**src/rtl/switch_ingress_fifo.sv**
```systemverilog
// Ingress buffer in front of the address-routing switch: a circular FIFO that
// replays accepted {addr, data} entries as registered beats with an optional idle gap.
module switch_ingress_fifo #(
  parameter int ADDR_WIDTH = 8,
  parameter int DATA_WIDTH = 16,
  parameter int DEPTH      = 8,
  parameter int GAP        = 0
) (
  input  logic                     clk,
  input  logic                     rstn,
  input  logic                     in_valid,
  output logic                     in_ready,
  input  logic [ADDR_WIDTH-1:0]    in_addr,
  input  logic [DATA_WIDTH-1:0]    in_data,
  input  logic                     pause,
  output logic                     vld,
  output logic [ADDR_WIDTH-1:0]    addr,
  output logic [DATA_WIDTH-1:0]    data,
  output logic [$clog2(DEPTH):0]   level
);

  localparam int PW = $clog2(DEPTH);
  localparam int LW = PW + 1;
  localparam int EW = ADDR_WIDTH + DATA_WIDTH;
  localparam int GW = (GAP > 0) ? $clog2(GAP + 1) : 1;

  localparam logic [LW-1:0] FULL_LEVEL = LW'(DEPTH);
  localparam logic [GW-1:0] GAP_LOAD   = GW'(GAP);

  logic [EW-1:0]         mem_q [DEPTH];
  logic [PW-1:0]         wptr_q, wptr_d;
  logic [PW-1:0]         rptr_q, rptr_d;
  logic [LW-1:0]         level_q, level_d;
  logic [GW-1:0]         gap_q, gap_d;
  logic                  vld_q, vld_d;
  logic [ADDR_WIDTH-1:0] addr_q, addr_d;
  logic [DATA_WIDTH-1:0] data_q, data_d;
  logic                  push, pop;
  logic [EW-1:0]         head;

  // Readiness comes only from registered occupancy, so a pop never frees a slot
  // for a push on the same edge.
  assign in_ready = (level_q != FULL_LEVEL);
  assign push     = in_valid && in_ready;
  assign pop      = (level_q != '0) && !pause && (gap_q == '0);
  assign head     = mem_q[rptr_q];

  // NOTE: every signal assigned here gets a default first, so no path can infer a latch.
  always_comb begin
    wptr_d  = wptr_q;
    rptr_d  = rptr_q;
    level_d = level_q;
    gap_d   = gap_q;
    vld_d   = 1'b0;
    addr_d  = '0;
    data_d  = '0;

    if (push) wptr_d = wptr_q + 1'b1;

    if (pop) begin
      rptr_d = rptr_q + 1'b1;
      gap_d  = GAP_LOAD;
      vld_d  = 1'b1;
      addr_d = head[EW-1:DATA_WIDTH];
      data_d = head[DATA_WIDTH-1:0];
    end else if (gap_q != '0) begin
      gap_d = gap_q - 1'b1;
    end

    case ({push, pop})
      2'b10:   level_d = level_q + 1'b1;
      2'b01:   level_d = level_q - 1'b1;
      default: level_d = level_q;
    endcase
  end

  // NOTE: state registers use non-blocking assignments so all of them update
  // together from the same pre-edge values.
  always_ff @(posedge clk or negedge rstn) begin
    if (!rstn) begin
      wptr_q  <= '0;
      rptr_q  <= '0;
      level_q <= '0;
      gap_q   <= '0;
      vld_q   <= 1'b0;
      addr_q  <= '0;
      data_q  <= '0;
    end else begin
      wptr_q  <= wptr_d;
      rptr_q  <= rptr_d;
      level_q <= level_d;
      gap_q   <= gap_d;
      vld_q   <= vld_d;
      addr_q  <= addr_d;
      data_q  <= data_d;
    end
  end

  // NOTE: storage is deliberately left out of reset; entries are only read
  // once level says they were written, so clearing them buys nothing.
  always_ff @(posedge clk) begin
    if (push) mem_q[wptr_q] <= {in_addr, in_data};
  end

  assign vld   = vld_q;
  assign addr  = addr_q;
  assign data  = data_q;
  assign level = level_q;

endmodule

```
**config.mk**
```make
export PLATFORM = asap7
export DESIGN_NAME = switch_ingress_fifo
export DESIGN_NICKNAME = d
export VERILOG_FILES = /design/src/rtl/switch_ingress_fifo.sv
export SDC_FILE = /design/constraint.sdc
export NUM_CORES = 1
export LEC_CHECK = 0
export BUFFER_PORTS_ARGS = -buffer_cell BUFx2_ASAP7_75t_R
export CELL_PAD_IN_SITES_DETAIL_PLACEMENT = 1
export CELL_PAD_IN_SITES_GLOBAL_PLACEMENT = 1
export CORE_MARGIN = 1.5
export CORE_UTILIZATION = 50
export CORNER = WC
export CTS_CLUSTER_DIAMETER = 40
export DETAILED_ROUTE_END_ITERATION = 8
export HOLD_SLACK_MARGIN = 3.0
export PLACE_DENSITY_LB_ADDON = 0.1
export SYNTH_ARGS = -nofsm -noshare
export SYNTH_HDL_FRONTEND = slang
export SYNTH_SLANG_ARGS = --single-unit
```
**constraint.sdc**
```tcl
# times in ps, capacitances in fF
create_clock -name clk -period 870 [get_ports clk]
set_input_delay 130.5 -clock clk [delete_from_list [all_inputs] [get_ports clk]]
set_output_delay 130.5 -clock clk [all_outputs]
set_load 5 [all_outputs]
```
## After elaboration in Yosys (flattened, before gate mapping)

Memories as Yosys holds them, arrays and structs flattened.
Index checks and enable logic that the tools add are counted.

| storage, ports and cells | value |
|---|---|
| memories | 1 |
| word-level logic and storage cells | 31 |
| output and inout bits | 30 |
| bits in writable memories | 192 |
| flip-flop bits (word level) | 36 |

Memory list:

| name | words | bits a word | read ports | clocked after memory_dff | wr ports | RTL line | source |
|---|---|---|---|---|---|---|---|
| mem_q | 8 | 24 | 1 | 0 | 1 | 30 | `logic [EW-1:0] mem_q [DEPTH];` |

| cells by class | value |
|---|---|
| add/subtract/negate cells | 5 |
| equal/unequal tests | 3 |
| reduce and logical (&&, ||, !) cells | 6 |
| bitwise logic cells | 1 |
| multiplexer cells | 8 |

Operators by type and width:

| kind | count |
|---|---|
| $mux 16 | 1 |
| $mux 8 | 1 |
| $pmux 4 s2 | 1 |
| $add 3x1->3 const B | 2 |
| $mux 1 | 5 |
| $add 4x1->4 const B | 1 |
| $ne 4x4->1 const B | 1 |
| $reduce_bool 4->1 | 1 |
| $sub 4x1->4 const B | 1 |
| $logic_and 1x1->1 | 3 |
| $eq 2x1->1 const B | 1 |
| $eq 2x2->1 const B | 1 |
| $reduce_bool 2->1 | 1 |
| $logic_not 1->1 | 1 |
| $not 1->1 | 1 |
| $sub 1x1->1 const B | 1 |

## Depth between registers and ports, before layout

Gate-level depths: netlist (run 1).

| logic depth | value |
|---|---|
| depth after elaboration | 5 |
| gate-level depth with buffers | 10 |

## Least setup slack after synthesis (run 1)

No wires, ideal clock.

| timing | value |
|---|---|
| path kind | reg2reg |
| start | reg level_q[1] (netlist: level[1]) |
| end | reg level_q[2] (netlist: level[2]) |
| data arrival time | 491.6 ps |
| path buffers | 1 |
| clock period less this slack | 527.4 ps |
| cell stages (with the launch flop) | 10 |
| slack | 342.6 ps |
| required time | 834.2 ps |
| path through | DFFASRHQNx1 -> AND3x1 -> AO21x2 -> BUFx2 -> AND2x2 -> FAx1 -> INVx1 -> OR3x1 -> NAND2x1 -> AO221x1 |

| on the way | value |
|---|---|
| cells in the longest elaborated chain, start to end | 5 |
| elaborated cells between the ends (all ways) | 11 |

RTL lines:

| element | RTL line | source |
|---|---|---|
| from (decl) | 33 | `logic [LW-1:0] level_q, level_d;` |
| from (signal assigned) | 91 | `level_q <= level_d;` |
| $reduce_bool 4->1 | 45 | `assign pop = (level_q != '0) && !pause && (gap_q == '0);` |
| $logic_and 1x1->1 (2 in a row) | 45 |  |
| $eq 2x1->1 / $eq 2x2->1 (equally long branches) | 70 | `case ({push, pop})` |
| $pmux 4 s2 / $reduce_bool 2->1 (equally long branches) | n/a |  |

Parallel ways exist; a longest one is shown, timed or not.
A chain may end at the register's enable or synchronous reset.

## Final worst setup path (run 1)

| timing | value |
|---|---|
| start | reg wptr_q[2] |
| end | mem mem_q[0][7] (netlist bit) |

RTL lines:

| element | RTL line | source |
|---|---|---|
| from (decl) | 31 | `logic [PW-1:0] wptr_q, wptr_d;` |
| from (signal assigned) | 89 | `wptr_q <= wptr_d;` |
| to (decl) | 30 |  |

No word-level cell before the write port.

==> results.md, run 1 <==
- Sequential fraction of the synthesis area: 44.3%
- Synthesized-area fraction occupied by ao, oa, aoi and oai cells: between 20 and 30%
- Max Clk Rate: approximately 1700 MHz
- Number of design-rule violations left by the first detailed-router iteration: approximately 190
- Storage element area: ~69 um2
- Final #Nets: approximately 1.3k
- Critical-path top delay cell: DFFASRHQNx1_ASAP7_75t_R
- Syn. warnings: 1
- Placed Cells: around 1.4k
- Fillers: between 2k and 2.5k
- RSZ-0062 raised after global routing: false
- Chip width: between 20 and 25 um
- Tightest slew margin relative to the limit: 9.91%
- Crit path largest cell delay: 180 ps
- Top delay family on crit path: flip-flops
- Last weighted congestion value of the routability-driven placer: ~0.55
- Antenna diode count: 0
- Starting density of the core: roughly half
- Final hold viol count: 0
- Core area: just over 300 um2
- Internal Power: between 0.0008 and 0.0009 W
- Number of distinct standard cells referenced by the synthesized netlist: 37
- Peak supply drop: roughly 2.2 mV
- Leakage component of the power: approximately 1700 nW
- Pin count of the biggest net entering global routing: 87
- M4 wire len: 361 um
- Routed wire length: around 3.7 mm
- Accumulated negative setup slack: 0 ps
- Combinational family with the most area after synthesis: compound AO/OA/AOI/OAI gates
- Clock Tree Buf Depth: 3
- GR Util All Layers: a little over 10%
- Fraction of final layout cells with drive strength greater than 1: between 20% and 30%
- Synthesized cell area: roughly 160 um2
- Category of the most critical setup path: reg2reg
- Total via count in the routed design: around 11k
- Clk network pwr share: around 15%
- Endpoint arrival time on the critical path: ~730 ps
- Drt wl/cell: around 2.6 um
- Run status: complete, no violations
- Synthesis-to-finish area growth: 4.56%
- CP endpoint kind: flip-flop
- Via count of the first global-routing pass: around 10k
- CTS Sinks: roughly 230
- Clock network latency to the later pin of the worst-skew pair: approximately 150 ps
- Quantity of gates resized following cts: 0
- Most common cell after layout, fill and taps aside: AO21x1_ASAP7_75t_R
- Clock edge transition at the registers on the reported setup and hold paths: 23 ps
- Startpoint kind of the worst setup timing path: flip-flop
- Most frequent cells in the layout: AO21x1_ASAP7_75t_R, DFFHQNx1_ASAP7_75t_R, INVx1_ASAP7_75t_R
- Wire length of the first global-routing pass: about 5.5 mm
- Final worst slack: 273 ps
- Routed M2 length: about 1.6 mm
- Total Die Area: 428 um2
- Share of the synthesized netlist area taken by xor and xnor gates: less than 1%
- Simple logic cell fraction of the synthesized area: 17.4%
- First-pass DRT Iterations: 4
- Total grt overflow: 0
- Post-Syn Area per Cell: 0.127 um2
- Maximum fanout along the worst path: 29
- Number of cells in the finished layout apart from fillers: around 1.4k
- TritonCTS clock tree: built
- Vias per inst: 7.73
- Actual slew at the worst max-slew pin: 288 ps
- Number of nets still failing antenna checks after routing: 0
- Post-synthesis adder-cell area fraction: 0.131%
- Number of top-level pins: 58
- Remaining design rule violation count: 0
- Clk_skew: about 13 ps
- Count of pins over their slew limit: 0
- Hold_ws: approximately 21 ps
- Row cnt: between 60 and 70
- # H-tree levels: 1
- HPWL Detailed: 2.17 mm
- Uppermost layer routed: M5
- Pwr dens: 8080 nW/um2
- Count of buffer and inverter cells on the critical path: 1
- Worst path cell trace: AND4x1 > OA21x2 > BUFx2 > NOR2x1 > AO21x1
- Total Power Consumption: ~0.0013 W
- Switching share of power: 35.5%
- Data required, critical path: 1003 ps
- Clock buffer count from CTS: 29
- Root buffer cell: BUFx4_ASAP7_75t_R
- Number of synthesized register bits: 227
- Post-Place Worst Slack: 271 ps
- Setup violation total in the final timing report: 0
- Time the final worst path needs with I/O delays and setup: around 600 ps
- Die boundary height: ~21 um
- Multi-input gate area: approximately 68 um2
- Final cycle utilization of the critical path: 68.7%
- Gate count after technology mapping: between 1k and 1.5k
- Net switching power: roughly 0.00047 W
- M3 routed wirelength: between 1.5 and 2 mm
- Path category of the worst min-delay check: in2async
- Number of maximum-capacitance violations: 0
- Combinational cell fraction of total power: ~46%
- Port buffer count: 57
- Sequential power share: 39.2%
## sequential cells by signal (all words and copies together) (netlist names)
signal	cells
rptr_q	3
mem_q	192
data	16
vld	1
level	4
addr	8
wptr_q	3
## cell type report
class | count | area share (%)
flip-flops and latches | 227 | 42.4
multi-input cells | 707 | 41.8
inverters | 181 | 4.90
clock buffers | 50 | 4.16
repair buffers | 75 | 3.45
well taps | 130 | 2.32
tie cells | 35 | 0.936
clock inverters | 1 | 0.0624
## what timing repair did
action / CTS / global route
endpoints found under the hold margin: 17 / 0
hold buffers: 1 / 0
setup buffers: 0 / 0
setup endpoints to repair: 0 / 0
## power by group through the flow
stage                     clock network (W)  registers [W]  logic (W)
after floorplan                           0       0.000515   0.000568
after global placement                    0       0.000526   0.000600
after detailed placement                  0       0.000527   0.000605
after CTS                          0.000198       0.000519   0.000608
after global routing               0.000206       0.000525   0.000637
final                              0.000197       0.000518   0.000607
## through the flow
step,utilization (%),cell area (um2)
final,52.8,164
after global routing,52.8,164
after CTS,52.8,164
after detailed placement,50.5,157
after global placement,50.5,157
after floorplan,-,158
## per-layer routing
layer  vias to the layer above  GRT usage [%]
M7                           -              0
M1                        4063              -
M6                           0              0
M5                           0           1.45
M3                         544           19.2
M4                          82           2.35
M2                        6177           26.3
## Yosys cell counts
| library cell | number | share of area [%] |
|---|---|---|
| AO21x1_ASAP7_75t_R | 227 | 13 |
| BUFx12f_ASAP7_75t_R | 3 | 0.50 |
| OR2x4_ASAP7_75t_R | 1 | 0.075 |
| TIEHIx1_ASAP7_75t_R | 1 | 0.028 |
| NOR2x1_ASAP7_75t_R | 24 | 1.3 |
| AND3x2_ASAP7_75t_R | 1 | 0.065 |
| OR4x1_ASAP7_75t_R | 1 | 0.065 |
| AND2x2_ASAP7_75t_R | 78 | 4.4 |
| NAND3x1_ASAP7_75t_R | 1 | 0.10 |
| NOR2x2_ASAP7_75t_R | 2 | 0.19 |
| OA211x2_ASAP7_75t_R | 52 | 3.9 |
| NAND3x2_ASAP7_75t_R | 1 | 0.19 |
| AND4x1_ASAP7_75t_R | 2 | 0.13 |
| AO221x1_ASAP7_75t_R | 1 | 0.093 |
| BUFx5_ASAP7_75t_R | 7 | 0.52 |
| OAI21x1_ASAP7_75t_R | 25 | 1.9 |
| OR3x1_ASAP7_75t_R | 30 | 1.7 |
| NAND2x2_ASAP7_75t_R | 5 | 0.47 |
| INVx2_ASAP7_75t_R | 2 | 0.075 |
| AO21x2_ASAP7_75t_R | 13 | 0.85 |
| AND3x1_ASAP7_75t_R | 124 | 6.9 |
| INVx3_ASAP7_75t_R | 1 | 0.047 |
| FAx1_ASAP7_75t_R | 1 | 0.13 |
| XNOR2x1_ASAP7_75t_R | 1 | 0.11 |
| AOI22x1_ASAP7_75t_R | 24 | 2.2 |
| BUFx2_ASAP7_75t_R | 56 | 2.6 |
| INVx1_ASAP7_75t_R | 178 | 5.0 |
| BUFx6f_ASAP7_75t_R | 6 | 0.56 |
| NAND2x1_ASAP7_75t_R | 31 | 1.7 |
| BUFx3_ASAP7_75t_R | 41 | 2.3 |
| DFFHQNx1_ASAP7_75t_R | 192 | 36 |
| BUFx4f_ASAP7_75t_R | 5 | 0.37 |
| OA21x2_ASAP7_75t_R | 30 | 2.0 |
| AND2x4_ASAP7_75t_R | 1 | 0.093 |
| XNOR2x2_ASAP7_75t_R | 6 | 0.62 |
| DFFASRHQNx1_ASAP7_75t_R | 35 | 8.5 |
| AOI21x1_ASAP7_75t_R | 25 | 1.9 |
## final timing paths
check                        startpoint            to  slack (ps)  cells after the start
setup / recovery              wptr_q[2]   mem_q[0][7]         273                      5
hold / removal                     rstn       data[8]          21                      2
setup reg to reg              wptr_q[2]   mem_q[0][7]         273                      5
hold reg to reg            mem_q[1][17]  mem_q[1][17]          97                      2
max in group asynchronous          rstn      level[1]         691                      3
min in group clk             in_addr[4]  mem_q[0][20]          32                      2
## logic make-up (layout without fill, tap and decap cells)
group / count (synthesis) / count (layout)
compound gates: 397 / 397
xor+xnor: 7 / 7
fa+ha+maj: 1 / 1
buf+inv: 299 / 307
flops: 227 / 227
other cells: 1 / 35
simple gates: 302 / 302
Note: power is estimated with default switching activity, not from simulation.
==> inputs of run 2 (changes only) <==
Settings changed: ABC_AREA set to 1.
Clock period 870 ps to 590 ps, I/O delays scaled along.
==> run 2 against run 1 <==
Net effect:
- die area rose by 5.6%
- clock power increased by 46%
- sequential cell count did not move
- fmax rose by 18%
- combinational power rose by 68%
- sequential share of layout area is 4.2 points lower
- clock skew down 0.70 ps
- register-to-register slack got worse by 190 ps
- largest cell class is now multi-input gates
==> results.md, run 2 <==
- Top-area cell type share of the netlist area: 33.6% (was 35.8%)
- Uppermost layer routed: M5 (unchanged)
- Top cells by area, synth: DFFHQNx1_ASAP7_75t_R, OAI21x1_ASAP7_75t_R, DFFASRHQNx1_ASAP7_75t_R (was DFFHQNx1_ASAP7_75t_R, AO21x1_ASAP7_75t_R, DFFASRHQNx1_ASAP7_75t_R)
- M4 wire len: 277 um (was 361 um)
- Routed M2 length: 1.58 mm (was 1.61 mm)
- M3 routed wirelength: 1.87 mm (was 1.65 mm)
- Syn. warnings: 1 (unchanged)
- Worst setup slack for register-to-register paths: 84 ps (was 273 ps)
- Row cnt: 67 (was 65)
- Number of design-rule violations left by the first detailed-router iteration: 128 (was 188)
- Hold_buf cts: 33 (was 1)
- Last weighted congestion value of the routability-driven placer: 0.563 (was 0.553)
- Final hold viol count: 0 (unchanged)
- Clock buffer count from CTS: 28 (was 29)
- Peak supply drop: 3.97 mV (was 2.16 mV)
- Path category of the worst min-delay check: in2reg (was in2async)
- Clock Tree Buf Depth: 3 (unchanged)
- Top cell type by total area after synthesis: DFFHQNx1_ASAP7_75t_R (unchanged)
- First-pass DRT Iterations: 4 (unchanged)
- Number of maximum-capacitance violations: 0 (unchanged)
- Clock edge transition at the registers on the reported setup and hold paths: 25 ps (was 23 ps)
- Max Clk Rate: 1980 MHz (was 1670 MHz)
- Hold Crit Start: in_data[3]
- Total via count in the routed design: 11.5k (was 10.9k)
- CTS Sinks: 227 (unchanged)
- Gate count after technology mapping: 1280 (was 1234)
- Final #Nets: 1417 (was 1285)
- Synthesized cell area: 167 um2 (was 156 um2)
- Sequential power share: 36.1% (was 39.2%)
- Maximum fanout along the worst path: 39 (was 29)
- Starting density of the core: 50.6% (was 50.5%)
- Leakage component of the power: 1890 nW (was 1740 nW)
- Post-Syn Area per Cell: 0.130 um2 (was 0.127 um2)
- Root buffer cell: BUFx4_ASAP7_75t_R (unchanged)
- Placed Cells: 1448 (was 1354)
- R2R Path Start: level[3] (was wptr_q[2])
- Fillers: 2313 (was 2170)
- Switching share of power: 41.4% (was 35.5%)
- Most flops, register: mem_q (unchanged)
- Chip width: 21.3 um (was 20.7 um)
- Endpoint arrival time on the critical path: 618 ps (was 730 ps)
- Startpoint kind of the worst setup timing path: flip-flop (unchanged)
- GR Util All Layers: 10.0% (was 10.1%)
- Post-Place Worst Slack: 89.0 ps (was 271 ps)
- Net switching power: 0.000849 W (was 0.000469 W)
- Leading register cell type out of synthesis: DFFHQNx1_ASAP7_75t_R (unchanged)
- Count of pins over their slew limit: 0 (unchanged)
- Quantity of gates resized following cts: 0 (unchanged)
- Worst hold path depth: 3
- Reg2Reg Capture Point: mem_q[7][10] (was mem_q[0][7])
- Remaining design rule violation count: 0 (unchanged)
- Internal Power: 0.00120 W (was 0.000851 W)
- Port buffer count: 57 (unchanged)
- Fraction of final layout cells with drive strength greater than 1: 22.5% (was 25.1%)
- Combinational cell fraction of total power: 49.9% (was 45.9%)
- Clk_skew: 12.3 ps (was 13.0 ps)
- Via count of the first global-routing pass: 10.5k (was 9959)
- Most common cell after layout, fill and taps aside: OAI21x1_ASAP7_75t_R (was AO21x1_ASAP7_75t_R)
- Core area: 329 um2 (was 310 um2)
- CP endpoint kind: flip-flop (unchanged)
- Data required, critical path: 703 ps (was 1003 ps)
- R2R cell count: 8 (was 5)
- Post-synth top cells: OAI21x1_ASAP7_75t_R, INVx1_ASAP7_75t_R, DFFHQNx1_ASAP7_75t_R (was AO21x1_ASAP7_75t_R, DFFHQNx1_ASAP7_75t_R, INVx1_ASAP7_75t_R)
- Wire length of the first global-routing pass: 5.84 mm (was 5.53 mm)
- Fraction of synthesis flops using an asynchronous set or reset pin: 15.4% (unchanged)
- RSZ-0062 raised after global routing: false (unchanged)
- Accumulated negative setup slack: 0 ps (unchanged)
- Vias per inst: 7.44 (was 7.73)
- Final cycle utilization of the critical path: 85.7% (was 68.7%)
- Number of synthesized register bits: 227 (unchanged)
- Hold endpoint: mem_q[5][3]
- Drt wl/cell: 2.46 um (was 2.62 um)
- Number of distinct standard cells referenced by the synthesized netlist: 26 (was 37)
- Hold_ws: 14.2 ps (was 21.3 ps)
- Die boundary height: 21.3 um (was 20.7 um)
- Antenna diode count: 0 (unchanged)
- Number of cells in the finished layout apart from fillers: 1541 (was 1406)
- Synthesis-to-finish area growth: 8.99% (was 4.56%)
- Pwr dens: 11300 nW/um2 (was 8080 nW/um2)
- Top-count cell post-synth: OAI21x1_ASAP7_75t_R (was AO21x1_ASAP7_75t_R)
- Total Die Area: 452 um2 (was 428 um2)
- Setup violation total in the final timing report: 0 (unchanged)
- Time the final worst path needs with I/O delays and setup: 506 ps (was 597 ps)
- Number of nets still failing antenna checks after routing: 0 (unchanged)
- Clk network pwr share: 14.0% (was 14.9%)
- Run status: complete, no violations (unchanged)
- Pin count of the biggest net entering global routing: 77 (was 87)
- Largest register FFs: 192 (unchanged)
- Tightest slew margin relative to the limit: 18.0% (was 9.91%)
- # H-tree levels: 1 (unchanged)
- Category of the most critical setup path: reg2reg (unchanged)
- Most frequent cells in the layout: OAI21x1_ASAP7_75t_R, INVx1_ASAP7_75t_R, DFFHQNx1_ASAP7_75t_R (was AO21x1_ASAP7_75t_R, DFFHQNx1_ASAP7_75t_R, INVx1_ASAP7_75t_R)
- Sequential fraction of the synthesis area: 41.6% (was 44.3%)
- Routed wire length: 3.79 mm (was 3.68 mm)
- Total grt overflow: 0 (unchanged)
- Number of top-level pins: 58 (unchanged)
- Number of setup buffers added after CTS: 0 (unchanged)
- Clock network latency to the later pin of the worst-skew pair: 145 ps (was 147 ps)
- Actual slew at the worst max-slew pin: 262 ps (was 288 ps)
- TritonCTS clock tree: built (unchanged)
- HPWL Detailed: 2.36 mm (was 2.17 mm)
- Final worst slack: 84.4 ps (was 273 ps)
## run 2: cell types whose count changed after synthesis, sizes merged, moves of 52 or more
cell,change
OA211,-52
OAI21,+279
OA21,+78
AND2,-78
AND3,-100
NOR2,+72
AO21,-177
## run 2: metrics by stage
| stage | total power [W] | instance area (um2) | util (%) |
|---|---|---|---|
| CTS | 0.00206 | 181 | 54.9 |
| global route | 0.00213 | 182 | 55.1 |
| floorplan | 0.00165 | 168 | - |
| finish | 0.00205 | 182 | 55.1 |
| detailed placement | 0.00178 | 172 | 52.1 |
| global placement | 0.00176 | 172 | 52.1 |
## run 2: worst max path at each step
stage	from	endpoint	slack (ps)	depth (start not counted)
after detailed placement	level[3]	level[2]	89	10
after floorplan	level[3]	level[2]	47	10
final	level[3]	mem_q[7][10]	84	8
after global routing	level[2]	mem_q[3][4]	63	7
after CTS	level[2]	in_ready	86	4
after global placement	level[3]	level[2]	93	10
## run 2: kinds of logic (layout without fill, tap and decap cells)
kind of cell	Yosys count	after routing	share of synthesized area, %
AOI/OAI and AO/OA	540	540	36.1
xor gates and xnor gates	7	7	0.674
adders and majority gates	1	1	0.123
buffers and inverters	293	386	10.0
DFF	227	227	41.6
other	1	35	0.0263
and+or+nand+nor	211	211	11.5
## run 2: cell type report
class	instances	area (um2)	area share [%]
timing repair buffer	139	10.7	5.89
multi-input combinational	759	80.6	44.4
tap	134	3.91	2.15
clock buffer	49	6.71	3.69
tie	35	1.53	0.843
sequential	227	69.3	38.1
inverter	198	8.84	4.87
## run 2: power by group through the flow
stage          combinational (W)  clock, W  sequential, W
2_1_floorplan           0.000909         0       0.000738
3_3_place_gp             0.00101         0       0.000751
3_5_place_dp             0.00102         0       0.000753
4_1_cts                  0.00103  0.000289       0.000741
5_1_grt                  0.00108  0.000302       0.000750
6_report                 0.00102  0.000287       0.000740
## run 2: per-layer routing
layer / vias up / track usage, %
M4: 83 / 1.91
M7: - / 0
M6: 0 / 0
M2: 6616 / 24.5
M1: 4326 / -
M3: 434 / 20.8
M5: 0 / 1.29
## run 2: critical path, cell delays in order (launching register included)
cell and delay, ps:
DFFASRHQNx1_ASAP7_75t_R 131, INVx4_ASAP7_75t_R 26, NAND2x1_ASAP7_75t_R 18, OAI21x1_ASAP7_75t_R 26
BUFx2_ASAP7_75t_R 60, NOR2x2_ASAP7_75t_R 32, BUFx3_ASAP7_75t_R 86, AO21x1_ASAP7_75t_R 62
OAI21x1_ASAP7_75t_R 14
==> inputs of run 3 (changes only) <==
Settings changed: CTS_BUF_LIST set to BUFx16f_ASAP7_75t_R, SLEW_MARGIN set to 10.
==> run 3 against run 2 <==
Net effect:
- global-route usage down 0.20 points
- count of clock-buffer cells in the layout shrank 34
- worst hold slack better by 16 ps
- register-to-register slack about the same
- largest power group unchanged
==> results.md, run 3 (synthesis results as in run 2) <==
- Port buffer count: 57 (unchanged)
- Path category of the worst min-delay check: in2async (was in2reg)
- Routed wire length: 3.71 mm (was 3.79 mm)
- Synthesis-to-finish area growth: 6.26% (was 8.99%)
- Final #Nets: 1360 (was 1417)
- Root buffer cell: BUFx16f_ASAP7_75t_R (was BUFx4_ASAP7_75t_R)
- # H-tree levels: 1 (unchanged)
- Data required, critical path: 651 ps (was 703 ps)
- M4 wire len: 246 um (was 277 um)
- Vias per inst: 7.52 (was 7.44)
- Accumulated negative setup slack: 0 ps (unchanged)
- Largest register FFs: 192 (unchanged)
- Clk_skew: 7.76 ps (was 12.3 ps)
- Pin count of the biggest net entering global routing: 77 (unchanged)
- Startpoint kind of the worst setup timing path: flip-flop (unchanged)
- Antenna diode count: 0 (unchanged)
- Number of cells in the finished layout apart from fillers: 1473 (was 1541)
- Quantity of gates resized following cts: 0 (unchanged)
- Time the final worst path needs with I/O delays and setup: 506 ps (about the same)
- Number of top-level pins: 58 (unchanged)
- Leakage component of the power: 1840 nW (was 1890 nW)
- Wire length of the first global-routing pass: 5.71 mm (was 5.84 mm)
- Starting density of the core: 50.6% (unchanged)
- Row cnt: 67 (unchanged)
- Max Clk Rate: 1980 MHz (about the same)
- R2R cell count: 10 (was 8)
- Core area: 329 um2 (unchanged)
- Clock Tree Buf Depth: 3 (unchanged)
- Number of design-rule violations left by the first detailed-router iteration: 109 (was 128)
- Maximum fanout along the worst path: 6 (was 39)
- Setup violation total in the final timing report: 0 (unchanged)
- Category of the most critical setup path: reg2reg (unchanged)
- Number of maximum-capacitance violations: 0 (unchanged)
- Clock network latency to the later pin of the worst-skew pair: 93 ps (was 145 ps)
- Routed M2 length: 1.58 mm (about the same)
- GR Util All Layers: 9.82% (was 10.0%)
- Die boundary height: 21.3 um (unchanged)
- TritonCTS clock tree: built (unchanged)
- M3 routed wirelength: 1.82 mm (was 1.87 mm)
- Total via count in the routed design: 11.1k (was 11.5k)
- Actual slew at the worst max-slew pin: 262 ps (about the same)
- Remaining design rule violation count: 0 (unchanged)
- Net switching power: 0.000851 W (was 0.000849 W)
- Internal Power: 0.00118 W (was 0.00120 W)
- Number of nets still failing antenna checks after routing: 0 (unchanged)
- Last weighted congestion value of the routability-driven placer: 0.563 (unchanged)
- Most common cell after layout, fill and taps aside: OAI21x1_ASAP7_75t_R (unchanged)
- Count of pins over their slew limit: 0 (unchanged)
- Clk network pwr share: 13.3% (was 14.0%)
- Final hold viol count: 0 (unchanged)
- Placed Cells: 1448 (unchanged)
- Final cycle utilization of the critical path: 85.8% (was 85.7%)
- Endpoint arrival time on the critical path: 567 ps (was 618 ps)
- R2R Path Start: level[3] (unchanged)
- Hold_buf cts: 0 (was 33)
- Worst setup slack for register-to-register paths: 84 ps (about the same)
- Fraction of final layout cells with drive strength greater than 1: 18.2% (was 22.5%)
- Combinational cell fraction of total power: 50.2% (was 49.9%)
- Tightest slew margin relative to the limit: 18.2% (was 18.0%)
- CP endpoint kind: flip-flop (unchanged)
- Drt wl/cell: 2.52 um (was 2.46 um)
- Most flops, register: mem_q (unchanged)
- Switching share of power: 41.9% (was 41.4%)
- Final core utilization: 53.8% (was 55.1%)
- Most frequent cells in the layout: OAI21x1_ASAP7_75t_R, INVx1_ASAP7_75t_R, DFFHQNx1_ASAP7_75t_R (unchanged)
- Peak supply drop: 4.43 mV (was 3.97 mV)
- Pwr dens: 11500 nW/um2 (was 11300 nW/um2)
- Number of setup buffers added after CTS: 0 (unchanged)
- Via count of the first global-routing pass: 10.2k (was 10.5k)
- Total grt overflow: 0 (unchanged)
- Chip width: 21.3 um (unchanged)
- First-pass DRT Iterations: 3 (was 4)
- Reg2Reg Capture Point: level[2] (was mem_q[7][10])
- Run status: complete, no violations (unchanged)
- Sequential power share: 36.5% (was 36.1%)
- CTS Sinks: 227 (unchanged)
- RSZ-0062 raised after global routing: false (unchanged)
- Total Die Area: 452 um2 (unchanged)
- HPWL Detailed: 2.36 mm (unchanged)
- Clock edge transition at the registers on the reported setup and hold paths: 22 ps (was 25 ps)
- Clock buffer count from CTS: 15 (was 28)
run 3: changes by cell type in the layout (fill, tap and decap cells not counted), moves of 3 or more:
cell,change
INVx2_ASAP7_75t_R,+4
BUFx2_ASAP7_75t_R,-59
BUFx16f_ASAP7_75t_R,+15
INVx1_ASAP7_75t_R,+4
BUFx4f_ASAP7_75t_R,-3
BUFx4_ASAP7_75t_R,-3
BUFx8_ASAP7_75t_R,-26
run 3: routing by layer:
metal	track usage, %	share of wire [%]
M7	0	0
M6	0	0
M5	1.28	1.6
M4	1.81	6.6
M3	20.2	49
M2	24.3	43
run 3: power by group through the flow:
| stage | clock network, W | registers (W) | logic [W] |
|---|---|---|---|
| 2_1_floorplan | 0 | 0.000738 | 0.000909 |
| 3_3_place_gp | 0 | 0.000751 | 0.00101 |
| 3_5_place_dp | 0 | 0.000753 | 0.00102 |
| 4_1_cts | 0.000271 | 0.000742 | 0.00102 |
| 5_1_grt | 0.000282 | 0.000750 | 0.00108 |
| 6_report | 0.000270 | 0.000741 | 0.00102 |
run 3: layout make-up:
| type | instances | area [um2] |
|---|---|---|
| fill | 2291 | 152 |
| sequential | 227 | 69.3 |
| inverter | 198 | 8.84 |
| tie | 35 | 1.53 |
| timing repair buffer | 95 | 7.48 |
| clock buffer | 15 | 4.81 |
| clock inverter | 10 | 0.554 |
| tap | 134 | 3.91 |
| multi-input combinational | 759 | 80.6 |
run 3: worst max path at each step:
stage               end  startpoint  slack, ps
2_1_floorplan  level[2]    level[3]         47
3_3_place_gp   level[2]    level[3]         93
3_5_place_dp   level[2]    level[3]         89
4_1_cts        level[2]    level[3]         82
5_1_grt        level[2]    level[3]         65
6_report       level[2]    level[3]         84
run 3: metrics by stage:
stage               hold WS, ps  instance area (um2)  power [W]  setup WS (ps)
finish                     30.0                  177    0.00203           83.9
global placement           88.8                  172    0.00176           93.2
detailed placement         90.0                  172    0.00178           89.0
CTS                        28.9                  177    0.00204           82.3
floorplan                  60.3                  168    0.00165           47.0
global route               28.4                  177    0.00211           64.6
run 3: critical path, cell delays in order, from the launching register on:
cell and delay, ps:
DFFASRHQNx1_ASAP7_75t_R 129, NAND2x1_ASAP7_75t_R 47, INVx1_ASAP7_75t_R 22, AOI21x1_ASAP7_75t_R 24
NAND2x1_ASAP7_75t_R 42, INVx1_ASAP7_75t_R 34, FAx1_ASAP7_75t_R 34, XOR2x2_ASAP7_75t_R 64
AND3x1_ASAP7_75t_R 41, NOR2x1_ASAP7_75t_R 19, NAND2x1_ASAP7_75t_R 18
